==> src/rtl/ice51_pkg.sv <==
// ice51_pkg
// Shared definitions for the ice51 UART boot loader:
//   rx_state_t  - receiver FSM encoding (idle, start, data, stop, wait-high)
//   ld_state_t  - loader FSM encoding (load, run)
//   calc_cpb    - clocks per UART bit from clock frequency and baud rate
package ice51_pkg;

  typedef enum logic [2:0] {
    RX_IDLE      = 3'd0,
    RX_START     = 3'd1,
    RX_DATA      = 3'd2,
    RX_STOP      = 3'd3,
    RX_WAIT_HIGH = 3'd4
  } rx_state_t;

  typedef enum logic {
    LD_LOAD = 1'b0,
    LD_RUN  = 1'b1
  } ld_state_t;

  // Integer division: any remainder becomes a small, tolerated baud error.
  function automatic int calc_cpb(input int clk_hz, input int baud);
    return clk_hz / baud;
  endfunction

  // Start-bit sampling point sits half a bit after the falling edge.
  function automatic int calc_half_cpb(input int clk_hz, input int baud);
    return calc_cpb(clk_hz, baud) / 2;
  endfunction

endpackage

==> src/rtl/ice51_uart_rx.sv <==
// ice51_uart_rx
// 8N1 LSB-first UART receiver with a two-flop input synchroniser.
// Ports:
//   clk, rst_n   - clock, asynchronous active-low reset
//   uart_rx      - asynchronous serial line, idle high
//   byte_valid   - one-cycle strobe when a frame with a good stop bit completes
//   byte_data    - received byte, held until the next good frame
//   frame_err    - one-cycle strobe when the stop bit samples low
module ice51_uart_rx
  import ice51_pkg::*;
#(
  parameter int CLK_HZ = 12000000,
  parameter int BAUD   = 115200
) (
  input  logic       clk,
  input  logic       rst_n,
  input  logic       uart_rx,
  output logic       byte_valid,
  output logic [7:0] byte_data,
  output logic       frame_err
);

  localparam int CPB   = calc_cpb(CLK_HZ, BAUD);
  localparam int HALF  = calc_half_cpb(CLK_HZ, BAUD);
  localparam int CNT_W = (CPB > 1) ? $clog2(CPB) : 1;

  logic            sync1;
  logic            sync2;
  rx_state_t       state;
  logic [CNT_W-1:0] cnt;
  logic [2:0]      bit_idx;
  logic [7:0]      shift;

  // Synchroniser flops reset to the idle level so reset release never looks
  // like a start bit. The stop bit is sampled at its centre and the FSM goes
  // straight back to IDLE, leaving half a bit to catch a back-to-back start.
  always_ff @(posedge clk or negedge rst_n) begin
    if (!rst_n) begin
      sync1      <= 1'b1;
      sync2      <= 1'b1;
      state      <= RX_IDLE;
      cnt        <= '0;
      bit_idx    <= '0;
      shift      <= '0;
      byte_valid <= 1'b0;
      byte_data  <= '0;
      frame_err  <= 1'b0;
    end else begin
      sync1      <= uart_rx;
      sync2      <= sync1;
      byte_valid <= 1'b0;
      frame_err  <= 1'b0;
      case (state)
        RX_IDLE: begin
          cnt <= '0;
          if (!sync2) state <= RX_START;
        end
        RX_START: begin
          if (cnt == CNT_W'(HALF - 1)) begin
            cnt <= '0;
            if (sync2) begin
              state <= RX_IDLE;
            end else begin
              state   <= RX_DATA;
              bit_idx <= '0;
            end
          end else begin
            cnt <= cnt + 1'b1;
          end
        end
        RX_DATA: begin
          if (cnt == CNT_W'(CPB - 1)) begin
            cnt   <= '0;
            // Right shift: the first (LSB) bit ends up in bit 0 after eight.
            shift <= {sync2, shift[7:1]};
            if (bit_idx == 3'd7) state <= RX_STOP;
            else                 bit_idx <= bit_idx + 1'b1;
          end else begin
            cnt <= cnt + 1'b1;
          end
        end
        RX_STOP: begin
          if (cnt == CNT_W'(CPB - 1)) begin
            cnt <= '0;
            if (sync2) begin
              byte_valid <= 1'b1;
              byte_data  <= shift;
              state      <= RX_IDLE;
            end else begin
              frame_err <= 1'b1;
              state     <= RX_WAIT_HIGH;
            end
          end else begin
            cnt <= cnt + 1'b1;
          end
        end
        RX_WAIT_HIGH: begin
          cnt <= '0;
          if (sync2) state <= RX_IDLE;
        end
        default: state <= RX_IDLE;
      endcase
    end
  end

endmodule

==> src/rtl/ice51_boot_loader.sv <==
// ice51_boot_loader
// Holds the ice51 core in reset while MEM_SIZE bytes arrive over the UART and
// are written to code memory from address 0, then releases the core and
// forwards further bytes to the core's serial peripheral.
// Ports:
//   i_clk, i_nrst           - clock, asynchronous active-low reset
//   i_uart_rx               - board UART RX pin
//   o_mem_we/addr/data      - code memory write port, one strobe per loaded byte
//   o_core_nrst             - core reset, low while loading
//   o_load_done             - high once the image is loaded
//   o_rx_valid / o_rx_data  - run-phase byte strobe and byte
//   o_frame_err             - one-cycle pulse on a bad stop bit
module ice51_boot_loader
  import ice51_pkg::*;
#(
  parameter int CLK_HZ   = 12000000,
  parameter int BAUD     = 115200,
  parameter int MEM_SIZE = 1024,
  parameter int ADDR_W   = 10,
  parameter bit PRELOAD  = 1'b0
) (
  input  logic              i_clk,
  input  logic              i_nrst,
  input  logic              i_uart_rx,
  output logic              o_mem_we,
  output logic [ADDR_W-1:0] o_mem_addr,
  output logic [7:0]        o_mem_data,
  output logic              o_core_nrst,
  output logic              o_load_done,
  output logic              o_rx_valid,
  output logic [7:0]        o_rx_data,
  output logic              o_frame_err
);

  logic              byte_valid;
  logic [7:0]        byte_data;
  logic              frame_err;
  ld_state_t         ld_state;
  logic [ADDR_W-1:0] ptr;

  ice51_uart_rx #(
    .CLK_HZ (CLK_HZ),
    .BAUD   (BAUD)
  ) u_rx (
    .clk        (i_clk),
    .rst_n      (i_nrst),
    .uart_rx    (i_uart_rx),
    .byte_valid (byte_valid),
    .byte_data  (byte_data),
    .frame_err  (frame_err)
  );

  // Core reset and load-done rise together with the final memory write, so
  // the core leaves reset only after the last byte is committed.
  always_ff @(posedge i_clk or negedge i_nrst) begin
    if (!i_nrst) begin
      ld_state    <= PRELOAD ? LD_RUN : LD_LOAD;
      ptr         <= '0;
      o_mem_we    <= 1'b0;
      o_mem_addr  <= '0;
      o_mem_data  <= '0;
      o_rx_valid  <= 1'b0;
      o_rx_data   <= '0;
      o_frame_err <= 1'b0;
      o_core_nrst <= PRELOAD;
      o_load_done <= PRELOAD;
    end else begin
      o_mem_we    <= 1'b0;
      o_rx_valid  <= 1'b0;
      o_frame_err <= frame_err;
      case (ld_state)
        LD_LOAD: begin
          if (byte_valid) begin
            o_mem_we   <= 1'b1;
            o_mem_addr <= ptr;
            o_mem_data <= byte_data;
            ptr        <= ptr + 1'b1;
            if (ptr == ADDR_W'(MEM_SIZE - 1)) begin
              ld_state    <= LD_RUN;
              o_core_nrst <= 1'b1;
              o_load_done <= 1'b1;
            end
          end
        end
        LD_RUN: begin
          if (byte_valid) begin
            o_rx_valid <= 1'b1;
            o_rx_data  <= byte_data;
          end
        end
        default: ld_state <= LD_LOAD;
      endcase
    end
  end

endmodule

==> config.mk <==
export PLATFORM = asap7
export DESIGN_NAME = ice51_boot_loader
export DESIGN_NICKNAME = d
export VERILOG_FILES = /design/src/rtl/ice51_pkg.sv /design/src/rtl/ice51_uart_rx.sv /design/src/rtl/ice51_boot_loader.sv
export SDC_FILE = /design/constraint.sdc
export NUM_CORES = 1
export LEC_CHECK = 0
export BUFFER_PORTS_ARGS = -buffer_cell BUFx2_ASAP7_75t_R
export CORE_MARGIN = 1.5
export CORE_UTILIZATION = 60
export CORNER = TC
export DETAILED_ROUTE_END_ITERATION = 7
export PLACE_DENSITY_LB_ADDON = 0.05
export SLEW_MARGIN = 20
export SYNTH_ARGS = -nofsm -noshare
export SYNTH_HDL_FRONTEND = slang
export SYNTH_HIERARCHICAL = 1
export SYNTH_MINIMUM_KEEP_SIZE = 0
export SYNTH_SLANG_ARGS = --single-unit
==> constraint.sdc <==
# times in ps, capacitances in fF
create_clock -name i_clk -period 330 [get_ports i_clk]
set_input_delay 49.5 -clock i_clk [delete_from_list [all_inputs] [get_ports i_clk]]
set_output_delay 49.5 -clock i_clk [all_outputs]
set_load 1 [all_outputs]
==> results.yml, run 1 <==
timing:
  max_freq_mhz: 3240
  hold_ws_ps: 12.4
  layout_min_cycle_time_ps: 309
  slew_headroom: 0.506
  final.setup.tns_ps: 0
  setup_violations: 0
  finalHoldViolations: 0
  fin_crit_sh: 0.936
  skew_ps: 6.81
  tightest_slew_ps: 158
  grt_setup_unrepaired: "false"
  report.final.slew_viol_count: 0
yosys:
  mappedNetlistArea_um2: 51.5
  async_reset_ff_frac: 1.00
  ys_seq_area_frac: 0.545
  ys_warn_count: 33
  syn_avg_cell_area_um2: 0.153
  synth.lib_cells_used.distinct: 31
  netlist_instances: 336
  synth-seq-cells: 74
  synthFlopType: "DFFASRHQNx1"
clock_network:
  cts_resized: 0
  root_buffer: "BUFx2"
  cts_buffer_depth: 2
  ctsHoldBuffers: 2
  htree_levels: 3
  clkSinkCount: 74
  cts_setup_buffers: 0
  cts_tree: "done"
  clk_latency_ps: 65
  numCtsBuffers: 9
  path_clk_slew_ps: 39
grt:
  grt_pass1_vias: 3006
  grt_remaining_overflow: 0
  grt_use_m4: 0.0233
  grt_pass1_wl_um: 1390
  grt_busiest_layer: "M2"
  grt_util_m2: 0.155
  grt.m3_usage: 0.144
  grt_max_degree: 45
  grt.total_usage: 0.0696
setup_path:
  arrival_ps: 356
  cpPeakStageDelay_ps: 96
  crit_path_cell_trace: "NOR3x2 > AND5x2 > AND4x1 > BUFx3 > OA21x2"
  critPathBufInv: 1
  path_class: "flip-flop to flip-flop"
  cp-end-kind: "flip-flop"
  critPathTopFamily: "simple AND/OR/NAND/NOR gates"
  critPathRequiredTime_ps: 377
  crit_fanout: 17
  crit_path_start_kind: "flip-flop"
  cp_slowest_cell: "DFFASRHQNx1"
power_and_ir_drop:
  total_power_uw: 318
  peakVddDrop_mv: 2.56
  power_density_nw_per_um2: 5330
  p_leak_nw: 44.9
flow_run:
  maxCapViolCount: 0
floorplanning:
  dieArea_um2: 150
  core_area_um2: 82.3
  fp.dieH_um: 12.3
  fp.dieW_um: 12.3
  rows: 33
  ios: 34
  start_util: 0.626
routing:
  drt-total-wl_um: 825
  wl_per_cell_um: 1.60
  vias: 3280
  dr.pass1.iters: 4
  drt-initial-drc-count: 100
  ant_nets: 0
  drc: 0
  vias_per_cell: 6.37
cells_and_area:
  n_fill_cell: 423
  nNetsFinal: 448
  diodes: 0
  drive_gt1_frac: 0.232
  area_growth_pct: 15.7
placement:
  io_buffer_count: 33
  place_hpwl_um: 602
  gp_congestion: 0.541
status:
  outcome: "finished clean"
worst_hold_path:
  hold_class: "input pin to flip-flop"
path summary, 6_finish.rpt:
path	start	end	slack [ps]	cells past startpoint
max	u_rx/cnt[0]$_DFFE_PN0P_	u_rx/byte_data[4]$_DFFE_PN0P_	21	5
min	i_uart_rx	u_rx/sync1$_DFF_PN1_	12	3
max reg2reg	u_rx/cnt[0]$_DFFE_PN0P_	u_rx/byte_data[4]$_DFFE_PN0P_	21	5
min reg2reg	u_rx/frame_err$_DFF_PN0_	o_frame_err$_DFF_PN0_	42	1
max in group asynchronous	i_nrst	o_mem_we$_DFF_PN0_	211	3
min in group asynchronous	i_nrst	u_rx/frame_err$_DFF_PN0_	15	2
state kept, by name (all words and copies together), names as in the netlist:
register	count
u_rx/state	3
ptr	10
u_rx/cnt	7
u_rx/byte_valid	1
u_rx/shift	8
o_rx_valid	1
o_mem_addr	10
u_rx/byte_data	8
o_load_done	1
ld_state	1
o_mem_data	8
o_rx_data	8
u_rx/frame_err	1
u_rx/bit_idx	3
u_rx/sync2	1
o_frame_err	1
u_rx/sync1	1
o_mem_we	1
through the flow:
| stage | setup WS [ps] | utilization | instances | instance area, um^2 |
|---|---|---|---|---|
| CTS | 23.6 | 0.723 | 514 | 59.5 |
| finish | 21.0 | 0.724 | 515 | 59.6 |
| global placement | 39.3 | 0.703 | 497 | 57.9 |
| detailed placement | 32.6 | 0.703 | 497 | 57.9 |
| global route | 13.5 | 0.724 | 515 | 59.6 |
| floorplan | 54.9 | - | 408 | 54.6 |
report_power, final:
| group | leakage [nW] | switching (mW) | internal, mW | total, mW |
|---|---|---|---|---|
| clock network | 1.71 | 0.0932 | 0.0648 | 0.158 |
| registers | 10.6 | 0.000274 | 0.146 | 0.147 |
| logic | 32.6 | 0.0117 | 0.00127 | 0.0130 |
| total | 44.9 | 0.105 | 0.212 | 0.318 |
layout by cell type (no fill, tap or decap), drive strengths merged, types with 3 or more instances in the layout:
master / n
AO221: 4
AOI21: 19
DFFASRHQN: 74
AND4: 3
OR5: 3
XOR2: 8
AND2: 9
AO22: 3
NAND2: 20
OR4: 10
AND3: 34
BUF: 55
OR3: 8
NOR2: 7
OA21: 20
INV: 62
OAI21: 5
TIEHI: 74
AO21: 21
OR2: 3
logic make-up (layout without fill, tap and decap cells):
family                    Yosys count  in the layout  synth area share
and+or+nand+nor                   100            100             0.186
AOI/OAI and AO/OA                  76             76             0.158
buffers and inverters              76            117            0.0847
DFF                                74             74             0.545
xor gates and xnor gates            8              8            0.0249
other                               2             74           0.00170
worst reg2reg max path, stage delays in order (launching register included):
cell	delay, ps
DFFASRHQNx1	96
NOR3x2	26
AND5x2	64
AND4x1	38
BUFx3	36
OA21x2	31
Yosys cell counts (all sizes together) (4+ instances only):
master     count  area, um^2
AOI21         19        2.22
NAND2         20        1.81
OR3            8       0.700
OAI21          5       0.583
AO21          21        1.84
AND3          34        2.97
NOR2           7       0.612
OA21          20        2.04
AO221          4       0.583
DFFASRHQN     74        28.1
OR4           10        1.02
AND2           9       0.787
XOR2           8        1.28
INV           59        2.58
BUF           17        1.78
routing by layer:
| layer | vias to the layer above | wire (um) |
|---|---|---|
| M7 | - | 0 |
| M6 | 0 | 0 |
| M5 | 0 | 19 |
| M4 | 28 | 85 |
| M3 | 214 | 425 |
| M2 | 1789 | 294 |
| M1 | 1249 | - |
cell type report:
class / count / area [um^2] / area share
Clock buffer: 12 / 1.21 / 0.0203
Tap cell: 66 / 1.92 / 0.0323
Sequential cell: 74 / 28.1 / 0.471
Tie cell: 74 / 3.24 / 0.0543
Clock inverter: 3 / 0.262 / 0.00441
Timing Repair Buffer: 43 / 3.30 / 0.0553
Inverter: 59 / 2.58 / 0.0433
Multi-Input combinational cell: 184 / 19.0 / 0.319
Note: power is estimated with default switching activity, not from simulation.
==> run 2, diff against run 1 <==
--- a/config.mk
+++ b/config.mk
@@ -6,7 +6,7 @@
 export NUM_CORES = 1
 export LEC_CHECK = 0
 export BUFFER_PORTS_ARGS = -buffer_cell BUFx2_ASAP7_75t_R
-export CORE_MARGIN = 1.5
+export CORE_MARGIN = 1
 export CORE_UTILIZATION = 60
 export CORNER = TC
 export DETAILED_ROUTE_END_ITERATION = 7
==> results.yml, run 2 (synthesis gave the netlist of run 1 again) <==
power_and_ir_drop:
  power_density_nw_per_um2: 5470
  peakVddDrop_mv: 2.01
  p_leak_nw: 45.5
timing:
  final.setup.tns_ps: 0
  fin_crit_sh: 0.927
  layout_min_cycle_time_ps: 306
  setup_violations: 0
  skew_ps: 6.15
  report.final.slew_viol_count: 0
  tightest_slew_ps: 159
  setup_slack_ps: 24.0
  grt_setup_unrepaired: "false"
  max_freq_mhz: 3270
  slew_headroom: 0.505
  finalHoldViolations: 0
routing:
  wl_per_cell_um: 1.54
  vias_per_cell: 6.31
  dr.pass1.iters: 2
  route.m3.wl_um: 399
  drt-initial-drc-count: 81
  drc: 0
  wl_m2_um: 298
  drt-total-wl_um: 797
  vias: 3260
  ant_nets: 0
  wl_m4_um: 77
setup_path:
  cp-end-kind: "flip-flop"
  arrival_ps: 353
  path_class: "flip-flop to flip-flop"
  crit_fanout: 17
  critPathRequiredTime_ps: 377
  crit_path_start_kind: "flip-flop"
  r2r_slack_ps: 24
grt:
  grt_remaining_overflow: 0
  grt_max_degree: 43
  grt_pass1_vias: 2898
  grt_pass1_wl_um: 1340
  grt.total_usage: 0.0821
clock_network:
  numCtsBuffers: 9
  clkSinkCount: 74
  cts_setup_buffers: 0
  root_buffer: "BUFx2"
  cts_tree: "done"
  cts_resized: 0
  clk_latency_ps: 63
  cts_buffer_depth: 2
  path_clk_slew_ps: 35
  htree_levels: 3
cells_and_area:
  reg_top3: "o_mem_addr: 10 flops, ptr: 10 flops"
  diodes: 0
  layout_common_cells: "DFFASRHQNx1, TIEHIx1, INVx1"
  area_growth_pct: 16.2
  nNetsFinal: 448
  drive_gt1_frac: 0.232
floorplanning:
  core_area_um2: 84.8
  start_util: 0.608
  rows: 34
  fp.dieH_um: 11.3
  fp.dieW_um: 11.3
  ios: 34
  dieArea_um2: 127
status:
  outcome: "finished clean"
placement:
  gp_congestion: 0.537
  io_buffer_count: 33
  pre_cts_slack_ps: 34.1
  place_hpwl_um: 585
worst_hold_path:
  hold_class: "input pin to async pin"
flow_run:
  maxCapViolCount: 0
run 2: timing repair:
item                       CTS  global route
setup endpoints to repair    0             0
hold buffers                 2             0
hold endpoints to repair     1             0
run 2: path summary, 6_finish.rpt:
kind | end | startpoint | cells after the start
min in group i_clk | u_rx/sync1$_DFF_PN1_ | i_uart_rx | 3
setup / recovery | u_rx/byte_data[2]$_DFFE_PN0P_ | u_rx/cnt[0]$_DFFE_PN0P_ | 5
hold / removal | u_rx/shift[4]$_DFFE_PN0P_ | i_nrst | 1
setup reg to reg | u_rx/byte_data[2]$_DFFE_PN0P_ | u_rx/cnt[0]$_DFFE_PN0P_ | 5
max in group asynchronous | o_mem_addr[1]$_DFFE_PN0P_ | i_nrst | 2
hold reg to reg | o_frame_err$_DFF_PN0_ | u_rx/frame_err$_DFF_PN0_ | 1
run 2: layout make-up:
cell class | instances | area (um^2)
clock buffer | 13 | 1.44
multi-input combinational | 184 | 19.0
inverter | 59 | 2.58
fill | 448 | 24.9
tap | 68 | 1.98
sequential | 74 | 28.1
tie | 74 | 3.24
timing repair buffer | 43 | 3.37
clock inverter | 2 | 0.190
run 2: worst max-delay path, cell delays in order, from the launching register on:
cell         delay [ps]
DFFASRHQNx1          96
NOR3x2               24
AND5x2               63
AND4x1               37
BUFx3                36
OA21x2               30
run 2: metrics by stage:
step	total power [mW]	instance area, um^2	hold WS (ps)	std cells	utilization
after global placement	0.165	58.1	47.4	500	0.685
after detailed placement	0.165	58.1	48.9	500	0.685
after CTS	0.328	59.9	8.41	517	0.706
after floorplan	0.158	54.6	22.8	408	-
final	0.327	59.9	9.93	517	0.706
after global routing	0.338	59.9	6.46	517	0.706
run 2: power breakdown:
part / total, mW / internal (mW) / switching, mW / leakage (nW)
clock network: 0.168 / 0.0786 / 0.0891 / 2.00
registers: 0.147 / 0.146 / 0.000286 / 10.6
logic: 0.0130 / 0.00136 / 0.0116 / 32.8
total: 0.327 / 0.226 / 0.101 / 45.5
run 2: metal layers:
metal / GRT usage / vias up / share of wire
M1: - / 1249 / -
M2: 0.195 / 1798 / 0.37
M3: 0.161 / 184 / 0.50
M4: 0.0255 / 29 / 0.097
M5: 0.0248 / 0 / 0.026
M6: 0 / 0 / 0
M7: 0 / - / 0
==> run 3, diff against run 2 <==
--- a/config.mk
+++ b/config.mk
@@ -7,13 +7,11 @@
 export LEC_CHECK = 0
 export BUFFER_PORTS_ARGS = -buffer_cell BUFx2_ASAP7_75t_R
 export CORE_MARGIN = 1
-export CORE_UTILIZATION = 60
+export CORE_UTILIZATION = 59
 export CORNER = TC
 export DETAILED_ROUTE_END_ITERATION = 7
 export PLACE_DENSITY_LB_ADDON = 0.05
 export SLEW_MARGIN = 20
 export SYNTH_ARGS = -nofsm -noshare
 export SYNTH_HDL_FRONTEND = slang
-export SYNTH_HIERARCHICAL = 1
-export SYNTH_MINIMUM_KEEP_SIZE = 0
 export SYNTH_SLANG_ARGS = --single-unit
==> results.yml, run 3 <==
flow_run:
  maxCapViolCount: 0
routing:
  vias_per_cell: 5.93
  drc: 0
  drt-total-wl_um: 707
  vias: 2911
  ant_nets: 0
  dr.pass1.iters: 3
  drt-initial-drc-count: 89
  wl_per_cell_um: 1.44
placement:
  dp_cells: 473
  pre_cts_slack_ps: 52.2
  io_buffer_count: 33
  gp_congestion: 0.541
  place_hpwl_um: 530
setup_path:
  critPathRequiredTime_ps: 376
  worst_path_most_repeated_cell: "OR4x1"
  crit_fanout: 5
  cp_slowest_cell: "DFFASRHQNx1"
  cp-end-kind: "flip-flop"
  arrival_ps: 336
  path_class: "flip-flop to flip-flop"
  crit_path_start_kind: "flip-flop"
  cpPeakStageDelay_ps: 83
  crit_path_cell_trace: "OR4x1 > OR4x1 > OR2x2 > OR3x1 > XOR2x2"
status:
  outcome: "finished clean"
grt:
  grt_pass1_wl_um: 1230
  grt.total_usage: 0.0768
  grt_pass1_vias: 2768
  grt_remaining_overflow: 0
  grt_max_degree: 43
yosys:
  async_reset_ff_frac: 1.00
  synthFlopType: "DFFASRHQNx1"
  yosysMostFrequentCell: "DFFASRHQNx1"
  mappedNetlistArea_um2: 48.6
  synthTopCellsByArea: "DFFASRHQNx1, OA21x2, NAND2x1"
  synth-seq-cells: 74
  ys_seq_area_frac: 0.577
  synthTopCellsByCount: "DFFASRHQNx1, INVx1, NAND2x1"
  ys_warn_count: 1
  synth.lib_cells_used.distinct: 26
  synth_top_area_share: 0.577
  yosys.area.top_type: "DFFASRHQNx1"
  syn_avg_cell_area_um2: 0.159
  netlist_instances: 306
timing:
  finalHoldViolations: 0
  setup_slack_ps: 40.6
  report.final.slew_viol_count: 0
  tightest_slew_ps: 152
  layout_min_cycle_time_ps: 289
  setup_violations: 0
  max_freq_mhz: 3460
  fin_crit_sh: 0.877
  final.setup.tns_ps: 0
  grt_setup_unrepaired: "false"
  skew_ps: 7.06
  slew_headroom: 0.526
clock_network:
  cts_tree: "done"
  numCtsBuffers: 9
  ctsHoldBuffers: 2
  cts_setup_buffers: 0
  cts_resized: 0
  cts_buffer_depth: 2
  path_clk_slew_ps: 39
  htree_levels: 3
  root_buffer: "BUFx2"
  clkSinkCount: 74
  clk_latency_ps: 65
power_and_ir_drop:
  power_density_nw_per_um2: 5460
  peakVddDrop_mv: 1.91
  p_leak_nw: 44.7
cells_and_area:
  stdcell_count: 491
  nNetsFinal: 423
  area_growth_pct: 18.0
  fin_util: 0.714
  drive_gt1_frac: 0.301
  n_fill_cell: 445
  diodes: 0
  reg_top3: "o_mem_addr: 10 flops, ptr: 10 flops"
  multi_input_area_um2: 17.4
  layout_common_cells: "DFFASRHQNx1, TIEHIx1, INVx1"
  regArea_um2: 28.1
floorplanning:
  start_util: 0.605
  fp.dieW_um: 11.1
  dieArea_um2: 123
  fp.dieH_um: 11.1
  ios: 34
  rows: 33
  core_area_um2: 80.4
worst_hold_path:
  hold_class: "input pin to async pin"
==> run 3: where the power goes <==
group,switching (mW),internal [mW]
clock,0.0959,0.0576
combinational,0.0117,0.00166
sequential,0.000353,0.146
total,0.108,0.205
==> run 3: cell type report <==
class | count | area share
sequential | 74 | 0.489
multi-input combinational | 173 | 0.304
tie | 74 | 0.0564
timing repair buffer | 42 | 0.0561
inverter | 46 | 0.0358
tap | 66 | 0.0335
clock buffer | 11 | 0.0180
clock inverter | 5 | 0.00762
==> run 3: path summary, 6_finish.rpt <==
path                                          start                   endpoint  slack, ps  depth (start not counted)
setup / recovery                 ptr[1]$_DFFE_PN0P_         ptr[9]$_DFFE_PN0P_         41                          5
hold / removal                               i_nrst  u_rx.shift[3]$_DFFE_PN0P_          4                          1
setup reg to reg                 ptr[1]$_DFFE_PN0P_         ptr[9]$_DFFE_PN0P_         41                          5
hold reg to reg            u_rx.frame_err$_DFF_PN0_      o_frame_err$_DFF_PN0_         45                          1
max in group asynchronous                    i_nrst    u_rx.cnt[0]$_DFFE_PN0P_        214                          2
min in group i_clk                        i_uart_rx       u_rx.sync1$_DFF_PN1_         12                          3
==> run 3: kinds of logic after synthesis <==
| logic type | after synthesis | synth area share |
|---|---|---|
| other | 1 | 0.000900 |
| DFF | 74 | 0.577 |
| xor gates and xnor gates | 9 | 0.0300 |
| buffers and inverters | 58 | 0.0639 |
| and+or+nand+nor | 100 | 0.185 |
| AOI/OAI and AO/OA | 64 | 0.143 |
==> run 3: per-layer routing <==
layer  up-vias  track usage  wire length, um
M2        1631        0.175              269
M3         127        0.157              359
M5           0       0.0273               20
M6           0            0                0
M7           -            0                0
M4          25       0.0191               57
M1        1128            -                -
==> run 3: through the flow <==
step           area, um^2  hold slack (ps)  power, mW
2_1_floorplan        51.8             22.8      0.159
5_1_grt              57.4             3.21      0.326
3_5_place_dp         55.8             47.6      0.165
4_1_cts              57.4             4.89      0.315
6_report             57.4             3.79      0.313
3_3_place_gp         55.8             46.9      0.165
==> run 3: worst max-delay path, delay by kind of cell, from the launching register on <==
family	cells	cell delay, ps
and+or+nand+nor	4	152
DFF	1	83
xor gates and xnor gates	1	36
